$ cat src/rtl/sort_pkg.sv
// rtl/sort_pkg.sv - shared types and constants for the sort feeder.
package sort_pkg;

    typedef enum logic [2:0] {IDLE, FILL, DROP, WAIT, SEND, GAP} state_t;

    function automatic int max_len(input int awidth);
        return 1 << awidth;
    endfunction

    localparam int DEF_AWIDTH = 3;
    localparam int MAX_LEN    = max_len(DEF_AWIDTH);
    localparam int STATS_W    = 16;

endpackage

$ cat src/rtl/sort_feeder_buf.sv
// rtl/sort_feeder_buf.sv - simple dual-port packet buffer, synchronous read.
module sort_feeder_buf
    import sort_pkg::*;
#(
    parameter int AWIDTH = 3,
    parameter int DWIDTH = 8
) (
    input  logic              clk,
    input  logic              wr_en,
    input  logic [AWIDTH-1:0] wr_addr,
    input  logic [DWIDTH-1:0] wr_data,
    input  logic [AWIDTH-1:0] rd_addr,
    output logic [DWIDTH-1:0] rd_data
);

    logic [DWIDTH-1:0] mem [max_len(AWIDTH)];

    always_ff @(posedge clk) begin
        if (wr_en) begin
            mem[wr_addr] <= wr_data;
        end
        rd_data <= mem[rd_addr];
    end

endmodule

$ cat src/rtl/sort_feeder.sv
// rtl/sort_feeder.sv - buffers one packet and replays it to the sorter as a sop/val/eop burst.
// Optional SORT_FEEDER_STATS_EN adds saturating packet and truncation counters.
module sort_feeder
    import sort_pkg::*;
#(
    parameter int AWIDTH = 3,
    parameter int DWIDTH = 8
) (
    input  logic              clk_i,
    input  logic              srst_i,
    input  logic [DWIDTH-1:0] data_i,
    input  logic              last_i,
    input  logic              valid_i,
    output logic              ready_o,
    input  logic              busy_i,
    output logic [DWIDTH-1:0] data_o,
    output logic              sop_o,
    output logic              eop_o,
    output logic              val_o,
    output logic              trunc_o
`ifdef SORT_FEEDER_STATS_EN
    ,
    output logic [STATS_W-1:0] pkt_cnt_o,
    output logic [STATS_W-1:0] trunc_cnt_o
`endif
);

    localparam logic [AWIDTH:0] MAX_CNT = (AWIDTH+1)'(max_len(AWIDTH));

    state_t            state;
    logic [AWIDTH:0]   wr_cnt;
    logic [AWIDTH:0]   rd_cnt;
    logic [AWIDTH:0]   len;
    logic              iss_v;
    logic              iss_sop;
    logic              iss_eop;
    logic              accept;
    logic              wr_en;
    logic [DWIDTH-1:0] rd_data;

    assign accept = valid_i && ready_o;
    assign wr_en  = accept && (state == IDLE || state == FILL);

    sort_feeder_buf #(
        .AWIDTH(AWIDTH),
        .DWIDTH(DWIDTH)
    ) u_buf (
        .clk     (clk_i),
        .wr_en   (wr_en),
        .wr_addr (wr_cnt[AWIDTH-1:0]),
        .wr_data (data_i),
        .rd_addr (rd_cnt[AWIDTH-1:0]),
        .rd_data (rd_data)
    );

    always_ff @(posedge clk_i or posedge srst_i) begin
        if (srst_i) begin
            state   <= IDLE;
            wr_cnt  <= '0;
            rd_cnt  <= '0;
            len     <= '0;
            ready_o <= 1'b1;
            iss_v   <= 1'b0;
            iss_sop <= 1'b0;
            iss_eop <= 1'b0;
            val_o   <= 1'b0;
            sop_o   <= 1'b0;
            eop_o   <= 1'b0;
            trunc_o <= 1'b0;
            data_o  <= '0;
        end else begin
            trunc_o <= 1'b0;
            case (state)
                IDLE, FILL: begin
                    if (accept) begin
                        if (last_i) begin
                            state   <= WAIT;
                            len     <= wr_cnt + 1'b1;
                            wr_cnt  <= '0;
                            ready_o <= 1'b0;
                        end else if (wr_cnt == MAX_CNT - 1'b1) begin
                            state   <= DROP;
                            len     <= MAX_CNT;
                            wr_cnt  <= '0;
                            trunc_o <= 1'b1;
                        end else begin
                            state  <= FILL;
                            wr_cnt <= wr_cnt + 1'b1;
                        end
                    end
                end
                DROP: begin
                    if (accept && last_i) begin
                        state   <= WAIT;
                        ready_o <= 1'b0;
                    end
                end
                WAIT: begin
                    if (!busy_i) begin
                        state  <= SEND;
                        rd_cnt <= '0;
                    end
                end
                SEND: begin
                    // Issue stage runs one cycle ahead of the output stage to cover the RAM read latency.
                    if (rd_cnt != len) begin
                        iss_v   <= 1'b1;
                        iss_sop <= (rd_cnt == '0);
                        iss_eop <= (rd_cnt == len - 1'b1);
                        rd_cnt  <= rd_cnt + 1'b1;
                    end else begin
                        iss_v   <= 1'b0;
                        iss_sop <= 1'b0;
                        iss_eop <= 1'b0;
                    end
                    val_o  <= iss_v;
                    sop_o  <= iss_sop;
                    eop_o  <= iss_eop;
                    data_o <= iss_v ? rd_data : '0;
                    if (eop_o) begin
                        state  <= GAP;
                        val_o  <= 1'b0;
                        sop_o  <= 1'b0;
                        eop_o  <= 1'b0;
                        data_o <= '0;
                    end
                end
                GAP: begin
                    state   <= FILL;
                    ready_o <= 1'b1;
                end
                default: begin
                    state   <= IDLE;
                    ready_o <= 1'b1;
                end
            endcase
        end
    end

`ifdef SORT_FEEDER_STATS_EN
    always_ff @(posedge clk_i or posedge srst_i) begin
        if (srst_i) begin
            pkt_cnt_o   <= '0;
            trunc_cnt_o <= '0;
        end else begin
            if (state == SEND && eop_o && pkt_cnt_o != '1) begin
                pkt_cnt_o <= pkt_cnt_o + 1'b1;
            end
            if (trunc_o && trunc_cnt_o != '1) begin
                trunc_cnt_o <= trunc_cnt_o + 1'b1;
            end
        end
    end
`endif

endmodule

$ cat config.mk
export PLATFORM = asap7
export DESIGN_NAME = sort_feeder
export DESIGN_NICKNAME = d
export VERILOG_FILES = /design/src/rtl/sort_pkg.sv /design/src/rtl/sort_feeder_buf.sv /design/src/rtl/sort_feeder.sv
export SDC_FILE = /design/constraint.sdc
export NUM_CORES = 1
export LEC_CHECK = 0
export BUFFER_PORTS_ARGS = -buffer_cell BUFx2_ASAP7_75t_R
export CAP_MARGIN = 20
export CORE_MARGIN = 1
export CORE_UTILIZATION = 55
export CORNER = BC
export DETAILED_ROUTE_END_ITERATION = 16
export PLACE_DENSITY = 0.75
export SLEW_MARGIN = 40
export SYNTH_ARGS = -nofsm -noshare
export SYNTH_HDL_FRONTEND = slang
export SYNTH_SLANG_ARGS = --single-unit
$ cat constraint.sdc
# times in ps, capacitances in fF
create_clock -name clk_i -period 170 [get_ports clk_i]
set_input_delay 0 -clock clk_i [delete_from_list [all_inputs] [get_ports clk_i]]
set_output_delay 0 -clock clk_i [all_outputs]
set_load 2 [all_outputs]
# [Word-level counts from Yosys, hierarchy flattened]
# Memory sizes are Yosys's and may differ from the RTL's. A register that Yosys moved wholly into a read port is not among the register bits.
# Index checks and enable logic that the tools add are counted.
[totals] ram_bits=64 out_inout_bits=13 n_memories=1 in_bits=13 reg_bits=31
[memory_table] memory="u_buf.mem" depth=8 width=8 read_ports=1 rd_clocked_by_memory_dff=1 wr=1 line="sort_feeder_buf.sv:16" text="logic [DWIDTH-1:0] mem [max_len(AWIDTH)];"
[classes] bitwise_logic=1 eq_ne=14 reduce_logical=15 n_addsub=3 mux=32
[ops] cell="$mux 4" n=6
[ops] cell="$mux 8" n=2
[ops] cell="$mux 1" n=15
[ops] cell="$pmux 3 s5" n=1
[ops] cell="$mux 3" n=4
[ops] cell="$ne 2x2->1 const B" n=6
[ops] cell="$add 4x1->4 const B" n=2
[ops] cell="$pmux 4 s2" n=1
[ops] cell="$reduce_and 4->1" n=2
[ops] cell="$eq 3x2->1 const B" n=2
[ops] cell="$eq 3x3->1 const B" n=2
[ops] cell="$reduce_and 3->1" n=2
[ops] cell="$eq 4x3->1 const B" n=1
[ops] cell="$eq 4x4->1" n=1
[ops] cell="$logic_not 4->1" n=1
[ops] cell="$mux 2" n=2
[ops] cell="$ne 4x4->1" n=1
[ops] cell="$reduce_bool 2->1" n=2
[ops] cell="$reduce_or 2->1" n=2
[ops] cell="$sub 4x1->4 const B" n=1
[ops] cell="$eq 3x1->1 const B" n=1
[ops] cell="$logic_and 1x1->1" n=3
[ops] cell="$logic_not 3->1" n=1
[ops] cell="$pmux 1 s3" n=1
[ops] cell="3 further kinds" n=3

# [Logic depth before layout (Yosys ltp)]
# Gate-level depths: netlist (run 1).
[depth] depth_word=5 ltp_mapped=7 depth_no_buf=4

# [Cells and area by module]
# Synthesis (run 1) repeated with hierarchy kept, for this count alone.
[hier_totals] hier_cells=520 area_unflattened_um2=70.538
[by_module_without_submodules] mod="sort_feeder_buf" seq_area_each_um2=20.995 n_inst=1 area_per_inst_um2=46.189 cells_each=354
[by_module_without_submodules] mod="sort_feeder" seq_area_each_um2=11.751 n_inst=1 area_per_inst_um2=24.349 cells_each=166

# [Least setup slack after synthesis (run 1)]
# OpenSTA, ideal clock, no wires.
[synth_path] kind="reg-to-reg" startpoint="reg wr_cnt[0]" endpoint="mem u_buf.mem[7][6]" stages_incl_launch_ff=8 setup_time_ps=15.0 required_ps=155.0 arrival_ps=165.1 path_slack_ps=-10.2 synth_period_minus_slack_ps=180.2 path_cell_list="DFFASRHQNx1 BUFx6f OR2x2 OR5x1 BUFx6f BUFx12f NAND2x1 OA21x2"
[synth_rtl] item="start: declaration" line="sort_feeder.sv:31" text="logic [AWIDTH:0] wr_cnt;"
[synth_rtl] item="start signal: assignment" line="sort_feeder.sv:88" text="wr_cnt <= wr_cnt + 1'b1;"
[synth_rtl] item="end: declaration" line="sort_feeder_buf.sv:16"
# No word-level cell before the write port.

# [Final worst setup path (run 1)]
[layout_path] startpoint="reg wr_cnt[0]" endpoint="reg state[1]"
[layout_via] elab_chain_len=5
[layout_lines] item="$eq 4x3->1" line="sort_feeder.sv:81" text="end else if (wr_cnt == MAX_CNT - 1'b1) begin"
[layout_lines] item="$mux 2" line="sort_feeder.sv:81"
[layout_lines] item="$mux 2" line="sort_feeder.sv:76" text="if (last_i) begin"
[layout_lines] item="$mux 3" line="sort_feeder.sv:75" text="if (accept) begin"
[layout_lines] item="$pmux 3 s5" line="sort_feeder.sv:73" text="case (state)"
[layout_lines] item="end signal: assignment" line="sort_feeder.sv:77" text="state <= WAIT;"
[layout_lines] item="end signal: assignment" line="sort_feeder.sv:82" text="state <= DROP;"
[layout_lines] item="end signal: assignment" line="sort_feeder.sv:87" text="state <= FILL;"
[layout_lines] item="end: declaration" line="sort_feeder.sv:30" text="state_t state;"
# No other way between the ends. The select of a mux whose other input is x is not followed.
# A chain may end at the register's enable or synchronous reset.

==> flow_metrics.py, run 1 <==
metrics = {
    "status": {
        "status": "finished, violations left",
        "violations": "setup timing",
    },
    "clocking": {
        "cts-root-buf": "BUFx4",
        "path_clk_slew_ps": 21,
        "numClockSinks": 103,
        "clk_latency_ps": 50,
        "cts_tree": "built",
        "clock_path_buffers": 2,
        "cts-buffers-inserted": 9,
        "htree_levels": 3,
    },
    "synth": {
        "ys_ff_latch": 103,
        "ys_seq_area_share_pct": 44.8,
        "avgSynthCellArea_um2": 0.132,
        "synth_cell_types": 36,
        "ys_warn_count": 1,
        "syn-instance-count": 554,
        "synth_ff_type": "DFFHQNx1",
        "yosys.area.top_type": "DFFHQNx1",
        "yosys-top-cells-area": "DFFHQNx1 (29%), DFFASRHQNx1 (16%), NAND2x1 (7.1%)",
        "synth.cell_area_um2": 73.1,
        "async_flop_share_pct": 30.1,
        "synth_top_area_share_pct": 28.7,
    },
    "route": {
        "wirelength_mm": 1.36,
        "first_iter_violations": 123,
        "dr.pass1.iters": 4,
        "avgViaCountPerCell": 6.71,
        "route.vias.total": 5122,
        "avgRoutedWirePerCell_um": 1.78,
        "drc": 0,
        "detail-route-antenna-nets": 0,
    },
    "finish": {
        "fin_cells": 763,
        "antenna_cells": 0,
        "drive_gt1_share_pct": 34.6,
        "design_area_um2": 85.8,
        "fill_cells": 672,
        "fin_nets": 687,
        "post-route-util_pct": 65.8,
        "area_growth_pct": 17.3,
    },
    "sta": {
        "period_share_pct": 101,
        "hold_violations": 0,
        "finalSetupViolations": 19,
        "finalCriticalPeriod_ps": 173,
        "fmax_mhz": 5800,
        "slew_headroom_pct": 83.8,
        "rsz0062_at_grt": "true",
        "setup_slack_ps": -2.50,
        "skew_ps": 3.94,
        "worstMarginPinSlew_ps": 51.8,
        "report.final.slew_viol_count": 0,
    },
    "placed_design": {
        "detailed_place_hpwl_um": 952,
        "gp_congestion": 0.544,
        "dpl.cell_count": 696,
        "place_ws_ps": -7.64,
        "io_buffers": 25,
        "placedInstanceArea_um2": 79.4,
    },
    "power_and_ir_drop": {
        "p_leak_nw": 54.3,
        "ir_drop_mv": 12.0,
        "powerDensity_nw_per_um2": 42200,
        "power_frac_clock_pct": 14.7,
        "switching_share_pct": 33.1,
        "switchingPower_mw": 1.20,
        "power_frac_comb_pct": 42.3,
        "seqPwrFrac_pct": 43.0,
        "power_mw": 3.62,
        "power.internal_mw": 2.43,
    },
    "worst_setup_path": {
        "crit_family": "simple AND/OR/NAND/NOR gates",
        "worstSetupEndpointType": "flop",
        "arrival_ps": 209,
        "slowest_delay_ps": 51,
        "crit_slowest_cell": "DFFASRHQNx1",
        "crit_fanout": 5,
        "worst_setup_path_start_kind": "flop",
        "crit_path_cell_trace": "BUFx3 -> OR3x2 -> OAI21x1 -> AND4x1 -> OA21x2",
        "critPathKind": "reg2reg",
        "crit_cells": 5,
        "reg2reg_depth": 5,
        "cp_num_buf_inv": 1,
        "cp.required_ps": 206,
    },
    "die": {
        "start_util_pct": 56.1,
        "io_pins": 26,
        "die_h_um": 13.5,
        "rows": 42,
        "fp.coreArea_um2": 130,
        "dieWidth_um": 13.5,
        "dieArea_um2": 183,
    },
    "global_route": {
        "track_usage_pct": 9.38,
        "grt_max_degree": 25,
        "first_global_vias": 4671,
        "grt_first_pass_wirelength_mm": 2.19,
        "grt_overflow_total": 0,
    },
    "min_path": {
        "hold_path.class": "in2async",
    },
    "run": {
        "drv_cap": 0,
    },
}
[layout make-up]
type                            instances  area (µm²)  share of cell area (%)
Timing Repair Buffer                  115        10.2                    11.8
Multi-Input combinational cell        324        33.4                    38.9
Tap cell                               84        2.45                    2.85
Tie cell                               31        1.36                    1.58
Inverter                               90        3.97                    4.62
Clock buffer                           13        1.56                    1.82
Clock inverter                          3       0.204                   0.238
Sequential cell                       103        32.7                    38.2
[flip-flops by register name, indices dropped and copies added, names as in the netlist, 3 cells and up]
| signal | cells |
|---|---|
| data_o | 8 |
| len | 4 |
| rd_cnt | 4 |
| state | 3 |
| u_buf.mem | 64 |
| u_buf.rd_data | 8 |
| wr_cnt | 4 |
[cell usage in the layout, fill, tap and decap left out, types with 25 or more instances in the layout]
master       instances
AO21x1              56
INVx1               90
OA211x2             25
DFFASRHQNx1         31
TIEHIx1             31
BUFx3               37
BUFx2               62
AND3x1              36
DFFHQNx1            72
NAND2x1             54
OA21x2              45
[cells in the mapped netlist, drive strengths merged (7+ instances only)]
cell type and n:
INV 90, DFFHQN 72, NAND2 60, AO21 56, OA21 45, BUF 37
AND3 36, DFFASRHQN 31, OA211 25, OR3 21, NOR2 11, OAI22 10
OAI21 9, AO32 7, OR2 7
[power by group through the flow]
| stage | registers, mW | logic (mW) | clock network, mW |
|---|---|---|---|
| after floorplan | 1.56 | 1.23 | 0 |
| after global placement | 1.59 | 1.42 | 0 |
| after detailed placement | 1.59 | 1.44 | 0 |
| after CTS | 1.56 | 1.48 | 0.536 |
| after global routing | 1.57 | 1.60 | 0.560 |
| final | 1.56 | 1.53 | 0.533 |
[stage by stage]
stage                     hold WS (ps)  TNS [ps]
after floorplan                   5.57     -30.0
after global placement            13.3      -114
after detailed placement          13.2      -170
after CTS                         1.57     -19.2
after global routing              1.53      -184
final                             3.87     -15.6
[layer usage]
layer	vias to the layer above	track usage, %	routed length [µm]
M1	2060	-	-
M2	2783	22.1	534
M3	252	19.0	681
M4	27	2.14	114
M5	0	2.52	25
M6	0	0	0
M7	-	0	0
[logic make-up after synthesis]
family | share of synthesized area (%)
AOI/OAI and AO/OA | 22.7
xor gates and xnor gates | 1.55
buffers and inverters | 10.4
other | 0.0598
DFF | 44.8
and+or+nand+nor | 20.5
[final timing paths]
check | to | slack (ps) | startpoint
max in group asynchronous | ready_o | 140 | srst_i
min in group clk_i | ready_o | 4 | valid_i
min | state[2] | 4 | srst_i
max reg2reg | state[1] | -3 | wr_cnt[0]
min reg2reg | data_o[7] | 29 | u_buf.rd_data[7]
max | state[1] | -3 | wr_cnt[0]
[repair_timing]
action / CTS / global route
endpoints found under the setup margin: 38 / 63
pin swaps: 3 / 10
gates resized for setup: 7 / 12
setup buffers: 4 / 8
endpoints found under the hold margin: 99 / 0
hold buffers: 36 / 0
cloned: 0 / 3
[worst min-delay path, stage by stage]
cell and delay, ps:
BUFx2 10, BUFx2 12, BUFx2 12, BUFx2 12, INVx1 8, BUFx2 23
Note: power is estimated with default switching activity, not from simulation.
==> run 2, diff against run 1 <==
--- a/config.mk
+++ b/config.mk
@@ -12,6 +12,7 @@
 export CORNER = BC
 export DETAILED_ROUTE_END_ITERATION = 16
 export PLACE_DENSITY = 0.75
+export SETUP_SLACK_MARGIN = 15.0
 export SLEW_MARGIN = 40
 export SYNTH_ARGS = -nofsm -noshare
 export SYNTH_HDL_FRONTEND = slang
==> flow_metrics.py, run 2 (synthesis results as in run 1) <==
metrics = {
    "status": {
        "status": "finished, violations left",
        "violations": "setup timing",
    },
    "route": {
        "wirelength_mm": 1.48,
        "drc": 0,
        "route.vias.total": 5350,
        "first_iter_violations": 98,
        "dr.pass1.iters": 4,
        "avgRoutedWirePerCell_um": 1.90,
        "avgViaCountPerCell": 6.88,
        "detail-route-antenna-nets": 0,
    },
    "sta": {
        "setup_slack_ps": -5.33,
        "report.final.slew_viol_count": 0,
        "fmax_mhz": 5700,
        "hold_violations": 0,
        "tns_ps": -54.9,
        "holdWs_ps": 2.51,
        "worstMarginPinSlew_ps": 78.2,
        "skew_ps": 4.29,
        "finalCriticalPeriod_ps": 175,
        "slew_headroom_pct": 75.6,
        "finalSetupViolations": 28,
        "period_share_pct": 103,
        "rsz0062_at_grt": "true",
    },
    "finish": {
        "antenna_cells": 0,
        "mostFrequentLayoutCells": "INVx1 (87), DFFHQNx1 (72), BUFx2 (64)",
        "reg_top3": "u_buf.mem: 64 flops, data_o: 8 flops, u_buf.rd_data: 8 flops",
        "fill_cells": 629,
        "final_common_cell": "INVx1",
        "regMostFlops": "u_buf.mem",
        "drive_gt1_share_pct": 38.0,
        "fin_nets": 702,
        "largest_reg_flops": 64,
        "area_growth_pct": 23.3,
    },
    "placed_design": {
        "io_buffers": 25,
        "place_ws_ps": -8.73,
        "gp_congestion": 0.565,
        "detailed_place_hpwl_um": 928,
    },
    "worst_setup_path": {
        "arrival_ps": 212,
        "critPathKind": "reg2reg",
        "crit_fanout": 7,
        "crit_family": "flip-flops",
        "r2r_slack_ps": -5,
        "cp_num_buf_inv": 3,
        "worst_setup_path_start_kind": "flop",
        "crit_cells": 7,
        "crit_path_cell_trace": "BUFx3 -> BUFx6f -> OR2x2 -> AO31x2 -> BUFx3 -> NAND2x1 -> OA21x2",
        "reg2reg_depth": 7,
        "crit_slowest_cell": "DFFASRHQNx1",
        "cp.required_ps": 207,
        "worstSetupEndpointType": "flop",
        "slowest_delay_ps": 56,
        "cpMostUsedCell": "BUFx3",
    },
    "min_path": {
        "hold_path.class": "in2reg",
        "hold_depth": 5,
    },
    "global_route": {
        "m3_usage_pct": 20.4,
        "grt_max_degree": 36,
        "track_usage_pct": 9.83,
        "grt_first_pass_wirelength_mm": 2.27,
        "top_usage_layer": "M2",
        "first_global_vias": 4771,
        "grt_overflow_total": 0,
        "m2_usage_pct": 22.6,
        "grtUsagem4_pct": 3.18,
    },
    "clocking": {
        "cts_tree": "built",
        "clk_latency_ps": 51,
        "htree_levels": 3,
        "cts-root-buf": "BUFx4",
        "cts-buffers-inserted": 9,
        "clock_path_buffers": 2,
        "numClockSinks": 103,
        "path_clk_slew_ps": 24,
    },
    "die": {
        "dieWidth_um": 13.5,
        "dieArea_um2": 183,
        "start_util_pct": 56.1,
        "die_h_um": 13.5,
        "io_pins": 26,
        "fp.coreArea_um2": 130,
        "rows": 42,
    },
    "power_and_ir_drop": {
        "ir_drop_mv": 13.1,
        "powerDensity_nw_per_um2": 43800,
        "p_leak_nw": 60.6,
    },
    "run": {
        "drv_cap": 0,
    },
}
[run 2: cell types whose count changed in the layout (fill, tap and decap cells not counted), sizes merged]
cell / change
BUF: +15
[run 2: final timing paths]
kind / to / from
max: state[0] / state[1]
min: ready_o / valid_i
max reg2reg: state[0] / state[1]
min reg2reg: data_o[4] / u_buf.rd_data[4]
max in group asynchronous: rd_cnt[3] / srst_i
min in group asynchronous: ready_o / srst_i
[run 2: timing repair]
| item | in CTS | in global routing |
|---|---|---|
| setup buffers | 15 | 6 |
| endpoints found under the hold margin | 96 | 0 |
| pin swaps | 13 | 24 |
| endpoints found under the setup margin | 98 | 102 |
| resized for setup | 38 | 24 |
| hold buffers | 38 | 0 |
| gates cloned | 6 | 4 |
[run 2: where the power goes]
part | leakage (nW) | switching [mW] | internal, mW
logic | 43.9 | 0.754 | 0.923
registers | 14.3 | 0.209 | 1.36
clock network | 2.33 | 0.327 | 0.382
[run 2: worst register-to-register path, stage by stage, from the launching register on]
cell and delay, ps:
DFFASRHQNx1 56, BUFx3 22, BUFx6f 15, OR2x2 18
AO31x2 15, BUFx3 14, NAND2x1 7, OA21x2 15
[run 2: layer usage]
metal	routed length, µm	vias up
M4	174	20
M1	-	2091
M7	0	-
M3	743	350
M6	0	0
M5	17	0
M2	545	2889
[run 2: layout make-up]
cell class	count	area, µm²	share of cell area (%)
inverter	90	4.07	4.51
tie	31	1.36	1.50
sequential	103	32.7	36.3
timing repair buffer	130	12.8	14.2
tap	84	2.45	2.72
clock inverter	3	0.292	0.323
multi-input combinational	324	34.1	37.9
clock buffer	13	2.30	2.55
[run 2: per-stage QoR]
| stage | area (µm²) | instances | utilization (%) | power (mW) |
|---|---|---|---|---|
| after floorplan | 75.3 | 584 | - | 2.82 |
| after global placement | 79.3 | 693 | 60.8 | 3.01 |
| after detailed placement | 79.3 | 693 | 60.8 | 3.03 |
| after CTS | 88.2 | 768 | 67.6 | 3.86 |
| after global routing | 90.2 | 778 | 69.1 | 4.06 |
| final | 90.2 | 778 | 69.1 | 3.95 |
==> run 3, diff against run 2 <==
--- a/config.mk
+++ b/config.mk
@@ -7,6 +7,7 @@
 export LEC_CHECK = 0
 export BUFFER_PORTS_ARGS = -buffer_cell BUFx2_ASAP7_75t_R
 export CAP_MARGIN = 20
+export CORE_ASPECT_RATIO = 1.4
 export CORE_MARGIN = 1
 export CORE_UTILIZATION = 55
 export CORNER = BC
@@ -17,3 +18,4 @@
 export SYNTH_ARGS = -nofsm -noshare
 export SYNTH_HDL_FRONTEND = slang
 export SYNTH_SLANG_ARGS = --single-unit
+export TNS_END_PERCENT = 1
==> flow_metrics.py, run 3 (synthesis results as in run 1) <==
metrics = {
    "status": {
        "status": "finished, violations left",
        "violations": "setup timing",
    },
    "placed_design": {
        "place_ws_ps": -19.3,
        "io_buffers": 25,
        "detailed_place_hpwl_mm": 1.00,
        "gp_congestion": 0.568,
    },
    "finish": {
        "regMostFlops": "u_buf.mem",
        "antenna_cells": 0,
        "largest_reg_flops": 64,
        "reg_top3": "u_buf.mem: 64 flops, data_o: 8 flops, u_buf.rd_data: 8 flops",
        "final_common_cell": "INVx1",
        "fill_cells": 674,
        "mostFrequentLayoutCells": "INVx1 (88), DFFHQNx1 (72), BUFx2 (64)",
        "drive_gt1_share_pct": 35.6,
        "fin_nets": 685,
        "area_growth_pct": 20.0,
    },
    "run": {
        "drv_cap": 0,
    },
    "sta": {
        "finalCriticalPeriod_ps": 178,
        "worstMarginPinSlew_ps": 66.1,
        "report.final.slew_viol_count": 0,
        "skew_ps": 3.66,
        "rsz0062_at_grt": "true",
        "period_share_pct": 105,
        "fmax_mhz": 5630,
        "hold_violations": 0,
        "holdWs_ps": 3.11,
        "setup_slack_ps": -7.69,
        "finalSetupViolations": 42,
        "slew_headroom_pct": 79.3,
    },
    "worst_setup_path": {
        "worstSetupEndpointType": "flop",
        "r2r_slack_ps": -8,
        "cp.required_ps": 212,
        "critPathKind": "reg2reg",
        "reg2reg_depth": 6,
        "worst_setup_path_start_kind": "flop",
        "crit_fanout": 16,
        "arrival_ps": 219,
    },
    "global_route": {
        "grt_overflow_total": 0,
        "track_usage_pct": 9.57,
        "grt_max_degree": 36,
        "grt_first_pass_wirelength_mm": 2.28,
        "first_global_vias": 4851,
    },
    "power_and_ir_drop": {
        "powerDensity_nw_per_um2": 43800,
        "p_leak_nw": 56.0,
        "power_mw": 3.84,
        "ir_drop_mv": 14.1,
    },
    "route": {
        "detail-route-antenna-nets": 0,
        "wirelength_mm": 1.43,
        "avgRoutedWirePerCell_um": 1.84,
        "route.vias.total": 5203,
        "avgViaCountPerCell": 6.70,
        "drc": 0,
        "first_iter_violations": 154,
        "dr.pass1.iters": 3,
    },
    "min_path": {
        "hold_path.class": "in2async",
    },
    "clocking": {
        "cts_tree": "built",
        "cts-buffers-inserted": 9,
        "htree_levels": 3,
        "numClockSinks": 103,
        "clock_path_buffers": 2,
        "path_clk_slew_ps": 21,
        "cts-root-buf": "BUFx4",
        "clk_latency_ps": 49,
    },
    "die": {
        "dieWidth_um": 11.7,
        "dieArea_um2": 184,
        "start_util_pct": 55.7,
        "io_pins": 26,
        "fp.coreArea_um2": 131,
        "rows": 50,
        "die_h_um": 15.6,
    },
}
==> run 3: area by class of cell <==
class	count	area [µm²]	share of cell area, %
multi-input combinational	324	33.8	38.5
sequential	103	32.7	37.3
inverter	90	3.98	4.54
timing repair buffer	113	10.4	11.8
tap	100	2.92	3.32
tie	31	1.36	1.55
clock buffer	14	2.42	2.76
clock inverter	2	0.146	0.166
==> run 3: power by group <==
part	internal (mW)	switching, mW
clock network	0.389	0.311
registers	1.36	0.203
logic	0.839	0.739
==> run 3: repair_timing <==
| item | 4_1_cts | 5_1_grt |
|---|---|---|
| endpoints found under the hold margin | 91 | 0 |
| setup buffers | 3 | 3 |
| gates resized for setup | 25 | 8 |
| hold buffers | 37 | 0 |
| setup endpoints to repair | 101 | 102 |
| gates cloned | 0 | 2 |
| pin swaps | 31 | 36 |
==> run 3: routing by layer <==
metal	routed length (µm)	vias up	GRT usage [%]
M2	483	2846	19.6
M5	23	0	2.13
M6	0	0	0
M3	816	268	22.7
M7	0	-	0
M4	104	28	1.50
M1	-	2061	-
==> run 3: worst paths after layout <==
| kind | end | from |
|---|---|---|
| max in group asynchronous | wr_cnt[0] | srst_i |
| worst max-delay path | u_buf.mem[6][1] | wr_cnt[1] |
| worst max register to register | u_buf.mem[6][1] | wr_cnt[1] |
| worst min-delay path | ready_o | srst_i |
| min in group clk_i | u_buf.mem[5][0] | data_i[0] |
| worst min register to register | data_o[6] | u_buf.rd_data[6] |
==> run 3: stage by stage <==
step / util [%] / TNS [ps] / cell area [µm²] / instances
after detailed placement: 61.0 / -594 / 80.0 / 716
after global routing: 66.9 / -300 / 87.8 / 777
after floorplan: - / -30.0 / 74.7 / 584
final: 66.9 / -110 / 87.8 / 777
after CTS: 66.2 / -269 / 86.9 / 772
after global placement: 61.0 / -495 / 80.0 / 716
==> run 3: critical path, stage by stage, from the launching register on <==
cell         delay, ps
DFFASRHQNx1         47
BUFx3               19
OR2x2               16
OR5x1               35
BUFx6f              19
NAND2x1             11
OA21x2              17
